[config.mk]
export PLATFORM = asap7
export DESIGN_NAME = seq_div
export DESIGN_NICKNAME = d
export VERILOG_FILES = /design/src/rtl/seq_div_pkg.sv /design/src/rtl/seq_div_step.sv /design/src/rtl/seq_div.sv
export SDC_FILE = /design/constraint.sdc
export NUM_CORES = 1
export LEC_CHECK = 0
export BUFFER_PORTS_ARGS = -buffer_cell BUFx2_ASAP7_75t_R
export CAP_MARGIN = 20
export CORE_AREA = 1 1 31.6 19.6
export CORNER = BC
export CTS_BUF_LIST = BUFx16f_ASAP7_75t_R
export DETAILED_ROUTE_END_ITERATION = 12
export DIE_AREA = 0 0 32.6 20.6
export GPL_ROUTABILITY_DRIVEN = 1
export PLACE_DENSITY = 0.63
export SYNTH_ARGS = -nofsm -noshare
export SYNTH_HDL_FRONTEND = slang
export SYNTH_SLANG_ARGS = --single-unit
[constraint.sdc]
# times in ps, capacitances in fF
create_clock -name clk -period 960 [get_ports clk]
set_input_delay 48 -clock clk [delete_from_list [all_inputs] [get_ports clk]]
set_output_delay 48 -clock clk [all_outputs]
set_load 0.5 [all_outputs]
[src/rtl/seq_div_pkg.sv]
// Shared definitions for the sequential divider: state encoding and default width.
package seq_div_pkg;

  localparam int DEF_WIDTH = 32;

  typedef enum logic [1:0] {
    IDLE = 2'd0,
    RUN  = 2'd1,
    FIX  = 2'd2,
    DONE = 2'd3
  } state_t;

endpackage

[src/rtl/seq_div_step.sv]
// One restoring shift-subtract step. The partial remainder is always below
// the divisor, so the shifted value fits in WIDTH+1 bits and the borrow out
// of the subtraction decides the quotient bit.
module div_step #(
  parameter int WIDTH = 32
) (
  input  logic [WIDTH-1:0] rem,
  input  logic             dbit,
  input  logic [WIDTH-1:0] dvs,
  output logic [WIDTH-1:0] rem_nxt,
  output logic             qbit
);

  logic [WIDTH:0] shf;
  logic [WIDTH:0] diff;

  assign shf  = {rem, dbit};
  assign diff = shf - {1'b0, dvs};

  // Keep the difference when no borrow, otherwise restore the shifted value.
  always_comb begin
    qbit    = ~diff[WIDTH];
    rem_nxt = diff[WIDTH] ? shf[WIDTH-1:0] : diff[WIDTH-1:0];
  end

endmodule

[src/rtl/seq_div.sv]
// Sequential restoring divider, signed or unsigned, one quotient bit per cycle.
// The dividend register doubles as the quotient register: its MSB feeds the
// step each cycle while the new quotient bit shifts in at the LSB.
module seq_div
  import seq_div_pkg::*;
#(
  parameter int WIDTH = DEF_WIDTH
) (
  input  logic             clk,
  input  logic             rst_n,
  input  logic             start,
  input  logic             is_signed,
  input  logic [WIDTH-1:0] a,
  input  logic [WIDTH-1:0] b,
  output logic             busy,
  output logic             done,
  output logic [WIDTH-1:0] q,
  output logic [WIDTH-1:0] r,
  output logic             dbz
);

  localparam int CW = (WIDTH > 1) ? $clog2(WIDTH) : 1;

  state_t           state, nxt;
  logic [CW-1:0]    cnt;
  logic [WIDTH-1:0] dvd, rem, dvs;
  logic             sgn_q, sgn_r;
  logic [WIDTH-1:0] rem_nxt;
  logic             qbit;
  logic             bzero;
  logic             a_neg, b_neg;

  assign bzero = (b == '0);
  assign a_neg = is_signed & a[WIDTH-1];
  assign b_neg = is_signed & b[WIDTH-1];

  div_step #(.WIDTH(WIDTH)) u_step (
    .rem     (rem),
    .dbit    (dvd[WIDTH-1]),
    .dvs     (dvs),
    .rem_nxt (rem_nxt),
    .qbit    (qbit)
  );

  // State register.
  always_ff @(posedge clk or negedge rst_n) begin
    if (!rst_n) state <= IDLE;
    else        state <= nxt;
  end

  // Next-state and busy decode; a zero divisor skips straight to DONE.
  always_comb begin
    nxt  = state;
    busy = 1'b1;
    case (state)
      IDLE: begin
        busy = 1'b0;
        if (start) nxt = bzero ? DONE : RUN;
      end
      RUN:     if (cnt == '0) nxt = FIX;
      FIX:     nxt = DONE;
      DONE:    nxt = IDLE;
      default: nxt = IDLE;
    endcase
  end

  // Datapath: capture magnitudes on accept, iterate, apply signs, pulse done
  // on the edge leaving DONE so the result is registered one cycle before.
  always_ff @(posedge clk or negedge rst_n) begin
    if (!rst_n) begin
      cnt   <= '0;
      dvd   <= '0;
      rem   <= '0;
      dvs   <= '0;
      sgn_q <= 1'b0;
      sgn_r <= 1'b0;
      q     <= '0;
      r     <= '0;
      dbz   <= 1'b0;
      done  <= 1'b0;
    end else begin
      done <= 1'b0;
      case (state)
        IDLE: if (start) begin
          cnt   <= CW'(WIDTH - 1);
          rem   <= '0;
          dvd   <= a_neg ? -a : a;
          dvs   <= b_neg ? -b : b;
          sgn_q <= a_neg ^ b_neg;
          sgn_r <= a_neg;
          if (bzero) begin
            q   <= '1;
            r   <= a;
            dbz <= 1'b1;
          end
        end
        RUN: begin
          rem <= rem_nxt;
          dvd <= {dvd[WIDTH-2:0], qbit};
          cnt <= cnt - 1'b1;
        end
        FIX: begin
          q   <= sgn_q ? -dvd : dvd;
          r   <= sgn_r ? -rem : rem;
          dbz <= 1'b0;
        end
        DONE:    done <= 1'b1;
        default: ;
      endcase
    end
  end

endmodule
==> results.txt, run 1 <==
Main combinational cell family by area after synthesis -> compound AO/OA/AOI/OAI gates
Root Driver -> BUFx16f
Starting Density -> 34.7%
Synthesized area per cell -> 0.136 um2
Critical path launch point -> b[3]
Post-CTS Setup Repair Bufs -> 0
Clock slew seen by the registers of the worst setup and hold paths -> 10 ps
Warnings from Yosys -> 1
Final Cycle Share -> 49.0%
CTS buffer count -> 17
CP Capture Point -> r[26]
Post-Place Worst Slack -> 444 ps
I/O Pins -> 135
Crit path max-delay cell type -> BUFx3
Initial DRT Pass Iterations -> 4
Highest metal used -> M5
RSZ-0062 raised after global routing -> no
Setup_tns -> 0 ps
Total GRT Usage -> 8.54%
Post-Syn Area -> 195 um2
Pwr/cell area -> 10500 mW/mm2
Vias per inst -> 7.95
Core Rows -> 68
CTS H-tree lvls -> 4
Cts hold-fix bufs -> 0
R2r endpoint -> rem[30]
Max_cap viols -> 0
Cell mode on critical path -> OR3x1
# setup viols final -> 0
Remaining Overflow, GRT -> 0
Arrival time worst endpoint -> 511 ps
XOR/XNOR Fraction of Synth Area -> 14.9%
WL per Instance -> 2.59 um
Worst min path class -> in -> async
FF-to-FF setup slack -> 527 ps
DR WL M3 -> 2.12 mm
Die area -> 672 um2
Critical path class -> in -> reg
Min Clock Period, post-route -> 470 ps
Core Area -> 561 um2
CTS tree -> done
Worst Path Required -> 1001 ps
Post-synthesis compound-gate area fraction -> 26.0%
Number of antenna-violating nets in the routed design -> 0
Final GP Congestion -> 0.606
WL M2 -> 2.03 mm
Die Height -> 20.6 um
Largest net degree at the start of global routing -> 88
DR vias -> 14800
Status -> finished clean
Fin. Hold Viols -> 0
Layout Nets -> 1752
Post-Synthesis Cells -> 1436
Area growth syn-to-layout -> 11.8%
HPWL after detailed placement -> 3.63 mm
Clk_skew -> 5.80 ps
M4 WL -> 550 um
Vias in the first global route -> 13000
Residual DRC -> 0
Antenna Cells -> 0
Resized cells post-CTS -> 0
Asr flop ratio synth -> 100%
Seq/Total Area, Yosys -> 33.3%
CTS max path bufs -> 2
Cell breakdown of the critical path -> BUFx2, OR5x1, OR4x1, OR3x1, OR5x1, OR3x1, OR3x1, OR3x1, AO21x2, BUFx3, OR3x1, OA211x2
CP Launch Type -> primary input
Simple-gate share of the synthesized area -> 17.7%
Die Width -> 32.6 um
R2R Path Start -> rem[0]
Global-route wire length before repair -> 7.32 mm
Adder-cell share of the synthesized area -> 1.12%
Slew headroom -> 10.1%
Worst-Skew Late Latency -> 51 ps
Commonest register cell after synthesis -> DFFASRHQNx1
Total leakage power -> 130 nW
Fmax -> 2130 MHz
CTS sink cnt -> 171
Hold WS -> 6.94 ps
DRT iter0 DRCs -> 452
Worst setup slack after layout -> 490 ps
Reg2reg path depth -> 11
Post-Route WL -> 4.83 mm
Setup crit end kind -> register
Fill count -> 2767
Peak supply drop -> 3.34 mV
Pins over their slew limit -> 0
Worst slew pin tran -> 288 ps
Largest stage delay, worst path -> 64 ps
Worst-path fanout max -> 46
Number of I/O port buffers -> 134
Post-synth cell types -> 37
Flops & latches, synth -> 171
Share of layout cells above drive strength 1 -> 38.3%
worst max-delay path, delay by kind of cell:
family / cells / cell delay [ps]
buffers and inverters: 2 / 78
AO/OA/AOI/OAI: 2 / 69
AND/OR/NAND/NOR: 8 / 291
synthesized netlist by cell type, types with 13 or more instances:
cell	number	area (um2)
DFFASRHQNx1	171	64.8
XNOR2x2	156	25.0
INVx1	151	6.60
AO21x1	127	11.1
NAND2x1	99	8.66
OA21x2	94	9.59
BUFx2	78	5.69
AND2x2	77	6.74
AND3x1	56	4.90
OR3x1	50	4.37
OA211x2	49	5.72
AO32x1	40	4.67
OR2x2	39	3.41
AOI21x1	35	4.08
AOI22x1	32	4.67
XOR2x2	25	4.01
OAI21x1	24	2.80
NOR2x1	20	1.75
OA222x2	17	2.97
AND4x1	15	1.53
MAJx2	15	1.97
AO221x1	13	1.90
kinds of logic after synthesis:
group                      after synthesis
buffers and inverters                  236
and+or+nand+nor                        381
adders and majority gates               16
other                                    1
xor gates and xnor gates               181
DFF                                    171
AOI/OAI and AO/OA                      450
registers in the layout, summed over array words and instances (netlist names):
register and flops:
cnt 5, dbz 1, done 1, dvd 32
dvs 32, q 32, r 32, rem 32
sgn_q 1, sgn_r 1, state 2
how the worst min path moves through the flow:
stage,startpoint,endpoint,slack [ps]
after floorplan,rst_n,cnt[0],31
after global placement,q[12],q[12],38
after detailed placement,q[3],q[3],38
after CTS,rst_n,rem[0],3
after global routing,rst_n,rem[0],7
final,rst_n,rem[0],7
report_power, final:
part | internal, mW | total (mW) | switching [mW] | leakage, nW
sequential | 0.399 | 0.580 | 0.181 | 20.5
clock | 0.168 | 0.290 | 0.122 | 6.20
combinational | 0.847 | 1.41 | 0.568 | 103
total | 1.41 | 2.29 | 0.871 | 130
cell usage in the layout, fill, tap and decap left out, types with 7 or more instances in the layout:
master and n:
BUFx16f 18, AOI22x1 32, OA21x2 94, TIEHIx1 171, OA211x2 49, AND2x2 77
OA222x2 17, AND4x1 15, AND3x1 56, OAI21x1 24, AOI211x1 7, AOI21x1 35
AO21x1 126, DFFASRHQNx1 171, INVx1 153, AO221x1 13, OR3x1 50, OR4x1 8
XOR2x2 25, XNOR2x2 156, OR2x2 39, BUFx2 133, NOR2x1 20, NAND2x1 99
MAJx2 15, AO32x1 40
metal layers:
metal  GRT usage, %  vias up
M7                0        -
M6                0        0
M5             1.78        0
M4             2.80      118
M3             15.1      938
M2             22.3     8461
M1                -     5318
through the flow:
| stage | power [mW] | utilization [%] | area (um2) | std cells |
|---|---|---|---|---|
| after floorplan | 1.84 | - | 202 | 1606 |
| after global placement | 1.98 | 37.5 | 210 | 1831 |
| after detailed placement | 1.99 | 37.6 | 211 | 1833 |
| after CTS | 2.28 | 38.7 | 217 | 1864 |
| after global routing | 2.36 | 38.8 | 218 | 1866 |
| final | 2.29 | 38.8 | 218 | 1866 |
area by class of cell:
type,count,area (um2),area share (%)
multi-input combinational,1028,116,53.4
sequential,171,64.8,29.8
timing repair buffer,143,11.1,5.10
tie,171,7.48,3.44
inverter,151,6.60,3.03
clock buffer,17,5.45,2.51
tap,171,4.99,2.29
clock inverter,14,0.991,0.456
Note: power is estimated with default switching activity, not from simulation.
==> run 2, diff against run 1 <==
Settings changed: ABC_AREA from default to 1, CORE_AREA 1 1 31.6 19.6 to 1 1 33.8 20.9, DIE_AREA 0 0 32.6 20.6 to 0 0 34.8 21.9.
Clock period 960 ps to 495 ps, I/O delays scaled along.
==> run 2 against run 1 <==
Worst setup slack lost 370 ps; via count grew 16%; clock power rose by 100%; register-to-register slack worse by 410 ps; clock-buffer cell count did not move; design area is 15% higher; sequential share of layout area shrank 3.8 points; critical endpoint is now rem[26]; largest power group unchanged.
==> results.txt, run 2 <==
Global-route wire length before repair -> 8.67 mm
HPWL after detailed placement -> 4.59 mm
Fin. Hold Viols -> 0
Worst-Skew Late Latency -> 52 ps
Asr flop ratio synth -> 100%
Setup_tns -> 0 ps
Final Cycle Share -> 75.4%
Dominant cells by area after synthesis -> DFFASRHQNx1 (29%), OAI21x1 (11%), NAND2x1 (7.8%), NOR2x1 (6.8%), INVx1 (5.6%)
FF-to-FF setup slack -> 122 ps
Total GRT Usage -> 9.14%
Worst min path class -> in -> reg
Share of layout cells above drive strength 1 -> 25.6%
Pins over their slew limit -> 0
CP Buf/Inv Count -> 3
Hold WS -> 5.48 ps
Worst Hold End -> dvs[2]
Vias per inst -> 7.39
Starting Density -> 34.6%
Die area -> 762 um2
Initial DRT Pass Iterations -> 4
WL per Instance -> 2.49 um
Worst Hold Path Cells -> 4
Fmax -> 2680 MHz
Die Width -> 34.8 um
Post-synth cell types -> 44
Largest net degree at the start of global routing -> 73
CTS H-tree lvls -> 4
Final Util -> 38.7%
Seq pwr share -> 21.1%
Core Area -> 645 um2
Most frequent cells in the layout -> INVx1 (285), OAI21x1 (207), NAND2x1 (198)
CTS max path bufs -> 2
Min Clock Period, post-route -> 373 ps
Cts hold-fix bufs -> 34
CTS tree -> done
Residual DRC -> 0
Synthesized area per cell -> 0.122 um2
Cell mode on critical path -> OAI21x1
Seq/Total Area, Yosys -> 29.0%
DRT iter0 DRCs -> 345
Combinational Power Share -> 68.6%
Worst setup slack after layout -> 122 ps
Clk_skew -> 7.35 ps
R2R Path Start -> rem[0]
Arrival time worst endpoint -> 407 ps
# setup viols final -> 0
Post-Route WL -> 5.78 mm
Area growth syn-to-layout -> 11.8%
Largest stage delay, worst path -> 60 ps
CTS buffer count -> 17
Post-Syn Area -> 223 um2
Clock slew seen by the registers of the worst setup and hold paths -> 14 ps
Clock network fraction of design power -> 10.3%
CP Launch Type -> register
Total leakage power -> 134 nW
Commonest non-fill, non-tap cell in the layout -> INVx1
Most frequent cells after synthesis -> INVx1 (285), OAI21x1 (207), NAND2x1 (198)
Remaining Overflow, GRT -> 0
CTS sink cnt -> 171
Pwr/cell area -> 22500 mW/mm2
Status -> finished clean
Psw -> 2.71 mW
Post-CTS Setup Repair Bufs -> 0
Final GP Congestion -> 0.627
Die Height -> 21.9 um
Worst slew pin tran -> 241 ps
Sw Share -> 48.2%
Root Driver -> BUFx16f
Total power -> 5.62 mW
Number of antenna-violating nets in the routed design -> 0
Slew headroom -> 24.8%
Warnings from Yosys -> 1
DR vias -> 17200
Critical path class -> reg -> reg
Commonest register cell after synthesis -> DFFASRHQNx1
Leading area contributor after synthesis -> DFFASRHQNx1
I/O Pins -> 135
Resized cells post-CTS -> 0
Core Rows -> 73
RSZ-0062 raised after global routing -> no
CP top delay family -> simple AND/OR/NAND/NOR gates
Number of I/O port buffers -> 134
Most frequent cell after synthesis -> INVx1
Peak supply drop -> 6.10 mV
Post-Place Worst Slack -> 132 ps
Hold_sp -> b[2]
Synth top area share -> 29.0%
Reg2reg path depth -> 14
Layout Nets -> 2196
Worst Path Required -> 528 ps
Worst-path fanout max -> 32
Post-Synthesis Cells -> 1827
Cell breakdown of the critical path -> INVx1, FAx1, INVx1, NAND2x1, AOI21x1, NAND2x2, AOI21x1, NOR2x2, NOR2x1, OAI21x1, NAND2x2, BUFx3, OAI21x1, OAI21x1
Vias in the first global route -> 15000
Max_cap viols -> 0
Crit path max-delay cell type -> DFFASRHQNx1
Pint -> 2.91 mW
Flops & latches, synth -> 171
R2r endpoint -> rem[26]
Antenna Cells -> 0
Critical Path Stages -> 14
Setup crit end kind -> register
-- run 2: changes by cell type in the layout (fill, tap and decap cells not counted), sizes merged, moves of 40 or more --
cell and delta:
BUF +45, OA211 -48, OR3 -40, INV +151
NOR2 +162, AOI21 +45, XOR2 +43, NAND2 +114
XNOR2 -117, OAI21 +183
-- run 2: cell families after synthesis --
kind of cell | share of synthesized area (%)
other | 0.0196
buffers and inverters | 9.34
adders and majority gates | 0.444
and+or+nand+nor | 26.6
xor gates and xnor gates | 7.73
AOI/OAI and AO/OA | 26.9
DFF | 29.0
-- run 2: final cells by class --
class | count | area (um2)
tie | 171 | 7.48
inverter | 301 | 13.5
sequential | 171 | 64.8
tap | 183 | 5.34
clock buffer | 17 | 5.45
fill | 3200 | 395
multi-input combinational | 1277 | 138
clock inverter | 15 | 1.22
timing repair buffer | 188 | 14.2
-- run 2: power groups by stage --
stage                     Combinational, mW  Clock, mW  Sequential, mW
final                                  3.85      0.579            1.19
after global routing                   4.01      0.603            1.20
after CTS                              3.82      0.585            1.19
after detailed placement               3.80          0            1.20
after global placement                 3.78          0            1.19
after floorplan                        3.48          0            1.10
-- run 2: layer usage --
layer / track usage (%) / wire [um] / up-vias / part of all wire (%)
M7: 0 / 0 / - / 0
M6: 0 / 0 / 0 / 0
M5: 1.45 / 104 / 2 / 1.8
M4: 3.85 / 800 / 114 / 14
M3: 14.9 / 2330 / 1255 / 40
M2: 24.9 / 2540 / 9508 / 44
M1: - / - / 6299 / -
-- run 2: worst max path at each step --
stage               startpoint       to
floorplan              dvd[31]  rem[10]
global placement        rem[0]   rem[9]
detailed placement      rem[0]   rem[9]
CTS                     rem[0]   rem[8]
global route            rem[0]  rem[26]
finish                  rem[0]  rem[26]
-- run 2: stage by stage --
step,instances,area (um2)
floorplan,1997,231
global placement,2257,240
detailed placement,2257,240
CTS,2323,250
global route,2323,250
finish,2323,250
-- run 2: worst register-to-register path: cells and delay by family, from the launching register on --
kind,cells,stage delay [ps]
adder cells (fa/ha/maj),1,23
buffers and inverters,3,91
AND/OR/NAND/NOR,5,106
flip-flops,1,60
AO/OA/AOI/OAI,5,76
==> run 3, diff against run 2 <==
Settings changed: PLACE_DENSITY 0.63 to 0.65.
Clock period 495 ps to 340 ps, I/O delays scaled along.
==> run 3 against run 2 <==
Die area unchanged; power up 47%; routed wire length shrank 0.23%; largest cell class unchanged.
==> results.txt, run 3 (synthesized netlist as in run 2, its figures left out) <==
Reg2reg path depth -> 7
HPWL after detailed placement -> 4.62 mm
CTS sink cnt -> 171
M3 Use GR -> 15.2%
Remaining Overflow, GRT -> 0
Setup_tns -> 0 ps
Layout Nets -> 2253
Root Driver -> BUFx16f
M2 Use GR -> 25.3%
Slew headroom -> 24.2%
Number of I/O port buffers -> 134
Worst Path Required -> 373 ps
Die Height -> 21.9 um
Area post-placement -> 242 um2
DRT iter0 DRCs -> 303
Clk_skew -> 9.40 ps
Die area -> 762 um2
Die Width -> 34.8 um
Final Cycle Share -> 95.0%
Worst slew pin tran -> 243 ps
Critical path class -> reg -> reg
Total GRT Usage -> 9.09%
Area growth syn-to-layout -> 14.1%
Share of layout cells above drive strength 1 -> 27.5%
CP top delay family -> buffers and inverters
I/O Pins -> 135
Global-route wire length before repair -> 8.76 mm
Clock slew seen by the registers of the worst setup and hold paths -> 11 ps
WL per Instance -> 2.42 um
Worst-path fanout max -> 58
Post-Route WL -> 5.76 mm
R2r endpoint -> r[9]
Commonest non-fill, non-tap cell in the layout -> INVx1
Number of antenna-violating nets in the routed design -> 0
Residual DRC -> 0
Fmax -> 3100 MHz
Placed cell count -> 2270
Core Rows -> 73
Vias per inst -> 7.36
Total leakage power -> 138 nW
GRT busiest layer -> M2
# setup viols final -> 0
Worst setup slack after layout -> 17.1 ps
GR Layer Usage M4 -> 3.10%
Max_cap viols -> 0
Starting Density -> 34.6%
Finished layout cell area -> 255 um2
Largest net degree at the start of global routing -> 73
Pwr/cell area -> 32400 mW/mm2
Antenna Cells -> 0
Worst min path class -> in -> reg
Largest stage delay, worst path -> 67 ps
CTS buffer count -> 17
CTS max path bufs -> 2
M4 WL -> 727 um
RSZ-0062 raised after global routing -> no
CTS tree -> done
DR WL M3 -> 2.39 mm
Min Clock Period, post-route -> 323 ps
Peak supply drop -> 9.55 mV
Worst Hold End -> dvd[12]
CP Buf/Inv Count -> 2
Fill count -> 3158
Post-route insts no fill -> 2380
FF-to-FF setup slack -> 17 ps
WL M2 -> 2.56 mm
Fin. Hold Viols -> 0
Most frequent cells in the layout -> INVx1 (284), BUFx2 (211), OAI21x1 (207)
Vias in the first global route -> 15200
Hold_sp -> a[12]
Cell breakdown of the critical path -> INVx1, NOR2x2, BUFx3, OAI21x1, AO21x1, OA21x2, OAI21x1
Status -> finished clean
Post-Place Worst Slack -> 33.7 ps
R2R Path Start -> state[0]
Pins over their slew limit -> 0
Setup crit end kind -> register
CP Launch Type -> register
Worst Hold Path Cells -> 4
CTS H-tree lvls -> 4
Crit path max-delay cell type -> DFFASRHQNx1
Worst-Skew Late Latency -> 53 ps
Final GP Congestion -> 0.603
Arrival time worst endpoint -> 356 ps
Cell mode on critical path -> OAI21x1
Core Area -> 645 um2
DR vias -> 17500
Initial DRT Pass Iterations -> 4
## run 3: cell types whose count changed in the layout (fill, tap and decap cells not counted), sizes merged
cell and change:
BUF +57, CKINVDC +2, INV -2
## run 3: final cells by class
type	instances	area (um2)	area share, %
clock buffers	17	5.45	2.14
clock inverters	15	1.82	0.716
inverters	301	13.5	5.29
multi-input cells	1277	138	54.1
flip-flops and latches	171	64.8	25.5
well taps	183	5.34	2.10
tie cells	171	7.48	2.94
repair buffers	245	18.6	7.30
## run 3: power by group
group / switching (mW) / internal, mW
logic: 3.17 / 2.51
clock network: 0.379 / 0.488
registers: 0.405 / 1.29
## run 3: how the worst max path moves through the flow
stage / startpoint / end / slack (ps) / cells after the start
finish: state[0] / r[9] / 17 / 7
global route: dvd[31] / rem[31] / 12 / 15
CTS: dvd[31] / rem[24] / 32 / 15
detailed placement: dvd[31] / rem[24] / 34 / 15
global placement: dvd[31] / rem[24] / 36 / 15
floorplan: dvd[31] / rem[10] / 47 / 17
## run 3: timing repair
item                      in CTS  in global routing
gates resized for setup        0                  0
hold buffers                  78                  0
hold endpoints to repair      92                  0
setup buffers                  0                  0
## run 3: per-layer routing
| metal | up-vias | part of all wire [%] |
|---|---|---|
| M7 | - | 0 |
| M6 | 0 | 0 |
| M5 | 0 | 1.5 |
| M4 | 112 | 13 |
| M3 | 1212 | 41 |
| M2 | 9769 | 44 |
| M1 | 6415 | - |
## run 3: metrics by stage
stage	power (mW)	hold WS, ps	utilization, %
after global routing	8.54	1.67	39.5
final	8.24	3.66	39.5
after CTS	8.20	0.325	39.5
after detailed placement	7.29	28.2	37.5
after floorplan	6.66	0.0965	-
after global placement	7.25	28.7	37.5
## run 3: worst min-delay path: cells and delay by family
family / cells / cell delay [ps]
compound gates: 2 / 21
buf+inv: 2 / 27
